--- src/rtl/mac_sequencer.sv ---
// Sequences one dot product of N_TERMS pairs into a DSP48A1 MAC, then scales/saturates data_p into result.
// Result valid 4+N_TERMS*(3+ISSUE_GAP)+MAC_LATENCY+1 cycles after start; held until result_ready. Define MAC_SEQUENCER_RELU_EN to clamp negatives to 0.
module mac_sequencer #(
    parameter int N_TERMS     = 784,
    parameter int X_ADDR_W    = 10,
    parameter int W_ADDR_W    = 14,
    parameter int OUT_W       = 18,
    parameter int FRAC_SHIFT  = 8,
    parameter int ISSUE_GAP   = 2,
    parameter int MAC_LATENCY = 3
) (
    input  logic                       clk,
    input  logic                       reset_n,
    input  logic                       start,
    input  logic [W_ADDR_W-1:0]        w_base,
    output logic                       busy,
    output logic                       x_rd_en,
    output logic [X_ADDR_W-1:0]        x_addr,
    input  logic [17:0]                x_data,
    output logic                       w_rd_en,
    output logic [W_ADDR_W-1:0]        w_addr,
    input  logic [17:0]                w_data,
    output logic                       mac_reset,
    output logic [17:0]                data_a,
    output logic [17:0]                data_b,
    output logic                       mac_start_operation,
    input  logic [47:0]                data_p,
    output logic signed [OUT_W-1:0]    result,
    output logic                       result_valid,
    input  logic                       result_ready
);

    if (N_TERMS < 1) begin : g_chk_terms
        $error("mac_sequencer: N_TERMS must be >= 1");
    end
    if (ISSUE_GAP < 1) begin : g_chk_gap
        $error("mac_sequencer: ISSUE_GAP must be >= 1");
    end
    if (OUT_W > 48 - FRAC_SHIFT) begin : g_chk_outw
        $error("mac_sequencer: OUT_W must be <= 48 - FRAC_SHIFT");
    end

    localparam int K_W      = (N_TERMS > 1) ? $clog2(N_TERMS) : 1;
    localparam int CNT_MAX0 = (ISSUE_GAP > 3) ? ISSUE_GAP : 3;
    localparam int CNT_MAX  = (MAC_LATENCY > CNT_MAX0) ? MAC_LATENCY : CNT_MAX0;
    localparam int CNT_W    = $clog2(CNT_MAX);

    localparam logic [K_W-1:0]   K_LAST     = K_W'(N_TERMS - 1);
    localparam logic [CNT_W-1:0] CLR_LAST   = CNT_W'(2);
    localparam logic [CNT_W-1:0] GAP_LAST   = CNT_W'(ISSUE_GAP - 1);
    localparam logic [CNT_W-1:0] DRAIN_LAST = CNT_W'((MAC_LATENCY > 0) ? MAC_LATENCY - 1 : 0);

    localparam logic signed [47:0] SAT_MAX = {{(48 - OUT_W + 1){1'b0}}, {(OUT_W - 1){1'b1}}};
    localparam logic signed [47:0] SAT_MIN = {{(48 - OUT_W + 1){1'b1}}, {(OUT_W - 1){1'b0}}};
    localparam logic signed [OUT_W-1:0] OUT_MAX = {1'b0, {(OUT_W - 1){1'b1}}};
    localparam logic signed [OUT_W-1:0] OUT_MIN = {1'b1, {(OUT_W - 1){1'b0}}};

    typedef enum logic [3:0] {
        S_IDLE,
        S_CLEAR,
        S_FETCH,
        S_LOAD,
        S_FIRE,
        S_HOLD,
        S_DRAIN,
        S_CAPTURE,
        S_OUT
    } state_t;

    state_t                   r_state;
    state_t                   w_state_nxt;
    logic [CNT_W-1:0]         r_cnt;
    logic [CNT_W-1:0]         w_cnt_nxt;
    logic [K_W-1:0]           r_k;
    logic [K_W-1:0]           w_k_nxt;
    logic [W_ADDR_W-1:0]      r_w_base;
    logic [17:0]              r_data_a;
    logic [17:0]              r_data_b;
    logic signed [OUT_W-1:0]  r_result;
    logic                     w_latch_base;
    logic                     w_load_ops;
    logic                     w_capture;

    logic signed [47:0]       w_shifted;
    logic signed [OUT_W-1:0]  w_sat;
    logic signed [OUT_W-1:0]  w_final;

    always_ff @(posedge clk or negedge reset_n) begin
        if (!reset_n) begin
            r_state  <= S_IDLE;
            r_cnt    <= '0;
            r_k      <= '0;
            r_w_base <= '0;
            r_data_a <= '0;
            r_data_b <= '0;
            r_result <= '0;
        end else begin
            r_state <= w_state_nxt;
            r_cnt   <= w_cnt_nxt;
            r_k     <= w_k_nxt;
            if (w_latch_base) begin
                r_w_base <= w_base;
            end
            if (w_load_ops) begin
                r_data_a <= x_data;
                r_data_b <= w_data;
            end
            if (w_capture) begin
                r_result <= w_final;
            end
        end
    end

    always_comb begin
        w_state_nxt  = r_state;
        w_cnt_nxt    = r_cnt;
        w_k_nxt      = r_k;
        w_latch_base = 1'b0;
        w_load_ops   = 1'b0;
        w_capture    = 1'b0;
        case (r_state)
            S_IDLE: begin
                if (start) begin
                    w_latch_base = 1'b1;
                    w_k_nxt      = '0;
                    w_cnt_nxt    = '0;
                    w_state_nxt  = S_CLEAR;
                end
            end
            S_CLEAR: begin
                if (r_cnt == CLR_LAST) begin
                    w_cnt_nxt   = '0;
                    w_state_nxt = S_FETCH;
                end else begin
                    w_cnt_nxt = r_cnt + CNT_W'(1);
                end
            end
            S_FETCH: begin
                w_state_nxt = S_LOAD;
            end
            S_LOAD: begin
                w_load_ops  = 1'b1;
                w_state_nxt = S_FIRE;
            end
            S_FIRE: begin
                w_cnt_nxt   = '0;
                w_state_nxt = S_HOLD;
            end
            S_HOLD: begin
                if (r_cnt == GAP_LAST) begin
                    w_cnt_nxt = '0;
                    if (r_k == K_LAST) begin
                        w_state_nxt = (MAC_LATENCY > 0) ? S_DRAIN : S_CAPTURE;
                    end else begin
                        w_k_nxt     = r_k + K_W'(1);
                        w_state_nxt = S_FETCH;
                    end
                end else begin
                    w_cnt_nxt = r_cnt + CNT_W'(1);
                end
            end
            S_DRAIN: begin
                if (r_cnt == DRAIN_LAST) begin
                    w_cnt_nxt   = '0;
                    w_state_nxt = S_CAPTURE;
                end else begin
                    w_cnt_nxt = r_cnt + CNT_W'(1);
                end
            end
            S_CAPTURE: begin
                w_capture   = 1'b1;
                w_state_nxt = S_OUT;
            end
            S_OUT: begin
                if (result_ready) begin
                    w_state_nxt = S_IDLE;
                end
            end
            default: begin
                w_state_nxt = S_IDLE;
            end
        endcase
    end

    // Scale, then clamp into the signed OUT_W range before truncating.
    assign w_shifted = $signed(data_p) >>> FRAC_SHIFT;

    always_comb begin
        w_sat = w_shifted[OUT_W-1:0];
        if (w_shifted > SAT_MAX) begin
            w_sat = OUT_MAX;
        end else if (w_shifted < SAT_MIN) begin
            w_sat = OUT_MIN;
        end
`ifdef MAC_SEQUENCER_RELU_EN
        w_final = w_sat[OUT_W-1] ? '0 : w_sat;
`else
        w_final = w_sat;
`endif
    end

    // MAC stays cleared while idle/reset; the last CLEAR cycle releases it so OPMODE can reload.
    assign mac_reset           = (r_state == S_IDLE) || ((r_state == S_CLEAR) && (r_cnt != CLR_LAST));
    assign busy                = (r_state != S_IDLE);
    assign x_rd_en             = (r_state == S_FETCH);
    assign w_rd_en             = (r_state == S_FETCH);
    assign x_addr              = X_ADDR_W'(r_k);
    assign w_addr              = r_w_base + W_ADDR_W'(r_k);
    assign data_a              = r_data_a;
    assign data_b              = r_data_b;
    assign mac_start_operation = (r_state == S_FIRE);
    assign result              = r_result;
    assign result_valid        = (r_state == S_OUT);

endmodule

--- config.mk ---
export PLATFORM = asap7
export DESIGN_NAME = mac_sequencer
export DESIGN_NICKNAME = d
export VERILOG_FILES = /design/src/rtl/mac_sequencer.sv
export SDC_FILE = /design/constraint.sdc
export NUM_CORES = 1
export LEC_CHECK = 0
export ABC_AREA = 1
export BUFFER_PORTS_ARGS = -buffer_cell BUFx2_ASAP7_75t_R
export CORE_MARGIN = 0.5
export CORE_UTILIZATION = 40
export CORNER = BC
export CTS_CLUSTER_DIAMETER = 8
export DETAILED_ROUTE_END_ITERATION = 6
export GPL_TIMING_DRIVEN = 0
export PLACE_DENSITY = 0.66
export SLEW_MARGIN = 40
export SYNTH_ARGS = -nofsm -noshare
export SYNTH_HDL_FRONTEND = slang
export SYNTH_SLANG_ARGS = --single-unit
--- constraint.sdc ---
# times in ps, capacitances in fF
create_clock -name clk -period 340 [get_ports clk]
set_clock_uncertainty 15 [all_clocks]
set_input_delay 102 -clock clk [delete_from_list [all_inputs] [get_ports clk]]
set_output_delay 102 -clock clk [all_outputs]
set_load 3 [all_outputs]
==> results of run 1 <==
[worst paths after layout]
kind,endpoint,slack [ps]
setup / recovery,w_addr[10],-16
hold / removal,result[6],32
setup reg to reg,x_addr[9],108
hold reg to reg,result[6],32
max in group asynchronous,result[12],213
min in group asynchronous,data_b[17],39
[cell type report]
type	count	area share, %
tap	100	2.85
multi-input combinational	360	37.1
inverter	88	3.88
buffer	26	2.30
timing repair buffer	218	17.3
sequential	84	31.1
tie	84	3.59
clock inverter	5	0.697
clock buffer	11	1.24
[cell families after synthesis]
| group | share of synthesized area [%] |
|---|---|
| other | 0.0575 |
| adder cells (fa/ha/maj) | 0.441 |
| buffers and inverters | 8.32 |
| XOR/XNOR | 5.48 |
| flip-flops | 41.9 |
| AO/OA/AOI/OAI | 20.8 |
| AND/OR/NAND/NOR | 23.0 |
[per-stage QoR]
step / util, % / area (um^2)
finish: 55.3 / 102
global route: 55.3 / 102
CTS: 54.3 / 101
detailed placement: 51.6 / 95.5
global placement: 51.6 / 95.5
floorplan: - / 79.7
[state kept, by name, indices dropped and copies added (netlist names)]
signal	count
data_a	18
data_b	18
r_cnt	2
r_state	4
r_w_base	14
result	18
x_addr	10
[where the power goes]
part	switching, mW	total, mW	leakage, nW	internal (mW)
Clock	0.145	0.247	1.39	0.102
Combinational	0.796	1.49	44.8	0.690
Sequential	0.0969	0.678	9.51	0.581
[cells in the final DEF, fill, tap and decap left out, types with 5 or more instances in the layout]
master       synthesis  routed
AND2x2              17      17
AND3x1              48      48
AND4x1               6       6
AO21x1              68      68
AOI21x1             30      30
BUFx2               22     184
BUFx3                4      42
BUFx4                0       9
BUFx6f               3      16
DFFASRHQNx1         84      84
INVx1               84      81
INVx2                2       5
NAND2x1             35      34
NAND2x2              6       7
NAND3x1              8       8
NOR2x1              37      35
NOR2x2               7       9
OA21x2              13      13
OAI21x1             36      36
OR4x1                7       7
TIEHIx1              1      84
XNOR2x2              8       8
XOR2x2              18      18
[worst reg2reg max path, stage delays in order, from the launching register on]
cell and delay (ps):
DFFASRHQNx1 66, NAND2x2 20, NOR2x2 17, NAND2x1 39
BUFx3 34, OAI21x1 21, NOR2x2 8
[repair_timing]
item / 4_1_cts / 5_1_grt
endpoints found under the setup margin: 14 / 11
setup buffers: 28 / 11
resized for setup: 17 / 16
pin swaps: 11 / 13
hold endpoints to repair: 0 / 0
[routing by layer]
layer,routed length [um],track usage [%],vias up
M3,830,19.5,383
M6,0,0,0
M7,0,0,-
M2,596,20.5,3279
M5,93,3.43,0
M4,165,3.01,119
M1,-,-,2347
==> impl_metrics.ini, run 1 <==
[outcome]
status = complete, but fails checks
violations = setup timing

[worst_hold_path]
hp-start = result[6]
min_path_cells = 2
hold_path.class = reg -> reg

[clock_network]
cts-hold-fix-buffers = 0
cts_buffers = 9
clock_latency_ps = 49
clockBufferDepth = 2
cts_tree = done
cts_max_level = 3
path_clk_slew_ps = 22
cts_root_buffer = BUFx4
clock-sinks = 84

[floorplanning]
fp.dieH_um = 14.8
num_io_pins = 186
initial_utilization_pct = 41.1
die_x_um = 14.8
row_count = 50
core-area_um2 = 185
die_area_um2 = 219

[worst_setup_path]
critPathMaxFanout = 5
worstSetupPathType = reg -> out
cpMostUsedCell = NAND2x1
reg2reg_from = r_state[1]
crit_chain = NOR2x2 > FAx1 > INVx1 > NAND2x1 > AOI21x1 > NAND3x1 > NAND2x1 > XOR2x2 > BUFx6f
cp-startpoint = r_w_base[0]
crit_family = simple AND/OR/NAND/NOR gates
critPathCaptureType = output pin
critPathMaxStageDelay_ps = 51
worstRegToRegCells = 6
cp.required_ps = 223
startpoint_type = flip-flop
crit_slowest_cell = DFFASRHQNx1
worst-path-stages = 9
cp.arrival_ps = 239
path_buf_inv = 2

[yosys]
ys_ff_latch = 84
syn_area_um2 = 76.1
ys.flop_type = DFFASRHQNx1
yosysWarnings = 1
synth.area.top_cells = DFFASRHQNx1 42%, AO21x1 7.8%, AND3x1 5.5%
synthCells = 562
yosys.area.top_type = DFFASRHQNx1
synth_cell_type_count = 35
synthArstFlopShare_pct = 100
yosysSeqAreaShare_pct = 41.9
yosys.area.top_type_share_pct = 41.9
synth_area_per_cell_um2 = 0.135
synth_common_cells = 84 x DFFASRHQNx1, 84 x INVx1, 68 x AO21x1

[global_route]
grt_use_total_pct = 9.50
grt_first_pass_wirelength_mm = 2.65
grt_pass1_vias = 5865
overflow = 0
grt_max_degree = 85

[layout]
num_antenna_cells = 0
stdcell_count = 976
multi_input_area_um2 = 38.0
drive_above_1_share_pct = 39.8
seqCellArea_um2 = 31.8
fill_cells = 1024
layout.nets = 974
syn_to_final_growth_pct = 34.7

[sta]
slew_headroom_pct = 75.6
setup_viol = 9
tightest_slew_ps = 78.0
fmax_mhz = 2810
maxSlewViolCount = 0
worst_hold_slack_ps = 31.8
setup_tns_ps = -82.0
fin_crit_ps = 356
worst_slack_ps = -15.6
hold_viol = 0
rsz0062_at_grt = yes
period_share_pct = 105

[routing]
detail_route.iter0.violations = 149
via_per_inst = 6.28
firstDrtPassIters = 4
wl_mm = 1.69
drc = 0
wire_per_inst_um = 1.73
num_vias = 6128
ant_nets = 0

[placement]
gp_congestion = 0.586
place.detailed.hpwl_mm = 1.28
numPortBuffers = 177
pre_cts_ws_ps = 11.4
placed_cells = 922

[power]
powerDensity_nw_per_um2 = 23500
total_power_mw = 2.41
vdd_drop_max_mv = 4.68
leakage_nw = 55.8

[flow_run]
max_cap_violations = 0
Note: power is estimated with default switching activity, not from simulation.
==> inputs of run 2 (changes only) <==
--- a/config.mk
+++ b/config.mk
@@ -14,6 +14,7 @@
 export DETAILED_ROUTE_END_ITERATION = 6
 export GPL_TIMING_DRIVEN = 0
 export PLACE_DENSITY = 0.66
+export REMOVE_ABC_BUFFERS = 1
 export SLEW_MARGIN = 40
 export SYNTH_ARGS = -nofsm -noshare
 export SYNTH_HDL_FRONTEND = slang
==> impl_metrics.ini, run 2 (synthesis gave the netlist of run 1 again) <==
[worst_setup_path]
r2r_setup_slack_ps = 29
path_buf_inv = 3
worstRegToRegCells = 6
crit_family = flip-flops
crit_slowest_cell = DFFASRHQNx1
cpMostUsedCell = INVx1
cp.arrival_ps = 234
reg2reg_from = r_state[0]
critPathMaxStageDelay_ps = 47
crit_chain = NOR2x1 > FAx1 > INVx1 > NAND2x1 > AOI21x1 > INVx1 > OA21x2 > XOR2x2 > BUFx6f
worst-path-stages = 9
startpoint_type = flip-flop
timing.rr.end = data_b[13]
worstSetupPathType = reg -> out
critPathMaxFanout = 5
cp.required_ps = 223
critPathCaptureType = output pin

[placement]
numPortBuffers = 177
dpl-instance-area_um2 = 93.8
place.detailed.hpwl_mm = 1.22
gp_congestion = 0.583

[floorplanning]
row_count = 50
initial_utilization_pct = 41.1
core-area_um2 = 185
fp.dieH_um = 14.8
die_area_um2 = 219
num_io_pins = 186
die_x_um = 14.8

[sta]
period_share_pct = 103
maxSlewViolCount = 0
slew_headroom_pct = 45.2
fmax_mhz = 2850
rsz0062_at_grt = yes
setup_viol = 7
worst_slack_ps = -11.0
fin_crit_ps = 351
tightest_slew_ps = 175
hold_viol = 0

[layout]
multi_input_area_um2 = 38.0
fill_cells = 1053
final_common_cell = BUFx2
seqCellArea_um2 = 31.8
layout.nets = 948
num_antenna_cells = 0
syn_to_final_growth_pct = 31.8
drive_above_1_share_pct = 37.8
final_area_um2 = 100
layout_common_cells = 166 x BUFx2, 84 x DFFASRHQNx1, 84 x TIEHIx1, 82 x INVx1, 68 x AO21x1

[routing]
drc = 0
firstDrtPassIters = 4
detail_route.iter0.violations = 131
ant_nets = 0
num_vias = 5922
wl_mm = 1.65
wire_per_inst_um = 1.74
via_per_inst = 6.24

[global_route]
grt_first_pass_wirelength_mm = 2.64
grt_use_total_pct = 9.41
grt_pass1_vias = 6009
grt_max_degree = 58
overflow = 0

[clock_network]
cts-hold-fix-buffers = 0
cts_max_level = 3
path_clk_slew_ps = 20
clock-sinks = 84
cts_root_buffer = BUFx4
cts_buffers = 9
clockBufferDepth = 2
clock_latency_ps = 48
cts_tree = done

[power]
powerDensity_nw_per_um2 = 23800
leakage_nw = 53.2
total_power_mw = 2.39
vdd_drop_max_mv = 4.85

[outcome]
status = complete, but fails checks
violations = setup timing

[worst_hold_path]
hp-start = result[11]
hold_end = result[11]
hold_path.class = reg -> reg
min_path_cells = 2

[flow_run]
max_cap_violations = 0
==> run 2: cell types whose count changed in the layout (fill, tap and decap cells not counted), sizes merged <==
cell | before | now
BUF | 255 | 231
INV | 92 | 90
CKINVDC | 1 | 0
==> run 2: worst max path at each step <==
stage               slack [ps]        start    endpoint
CTS                        -14    x_addr[0]   w_addr[6]
finish                     -11  r_w_base[0]   w_addr[6]
floorplan                    3   r_state[0]   data_a[0]
global route               -20  r_w_base[0]   w_addr[6]
detailed placement           3   r_state[0]   data_a[6]
global placement           -49   r_state[0]  data_b[17]
==> run 2: timing repair <==
item,in CTS,in global routing
pin swaps,15,9
endpoints found under the setup margin,11,10
gates resized for setup,23,2
setup buffers,33,2
==> run 2: routing by layer <==
metal  vias to the layer above  wire length, um  GRT usage (%)
M1                        2294                -              -
M2                        3125              576           20.0
M3                         385              813           19.4
M4                         118              155           2.68
M5                           0              102           3.86
M6                           0                0              0
M7                           -                0              0
==> run 2: tightest hold or removal path, stage by stage, from the launching register on <==
cell and delay (ps):
DFFASRHQNx1 42, AO21x1 13, OAI21x1 5
==> run 2: power breakdown <==
group          leakage [nW]  switching [mW]  total (mW)  internal, mW
Clock                  1.58           0.128       0.261         0.133
Sequential             9.51           0.105       0.686         0.581
Combinational          42.2           0.774        1.44         0.668
Total                  53.2            1.01        2.39          1.38
==> run 2: stage by stage <==
step | setup WS [ps] | utilization (%) | std cells | hold WS (ps) | TNS (ps)
floorplan | 2.78 | - | 616 | 30.3 | 0
global placement | -48.6 | 50.3 | 893 | 31.6 | -1758
detailed placement | 3.36 | 50.7 | 895 | 31.8 | 0
CTS | -13.8 | 53.7 | 943 | 32.2 | -71.2
global route | -20.2 | 54.2 | 949 | 33.3 | -136
finish | -11.0 | 54.2 | 949 | 31.5 | -53.0
==> run 2: cell type report <==
type,instances,share of cell area (%)
clock buffers,13,1.73
clock inverters,2,0.174
inverters,88,3.97
multi-input cells,360,37.9
flip-flops and latches,84,31.8
well taps,100,2.91
tie cells,84,3.66
repair buffers,218,17.9
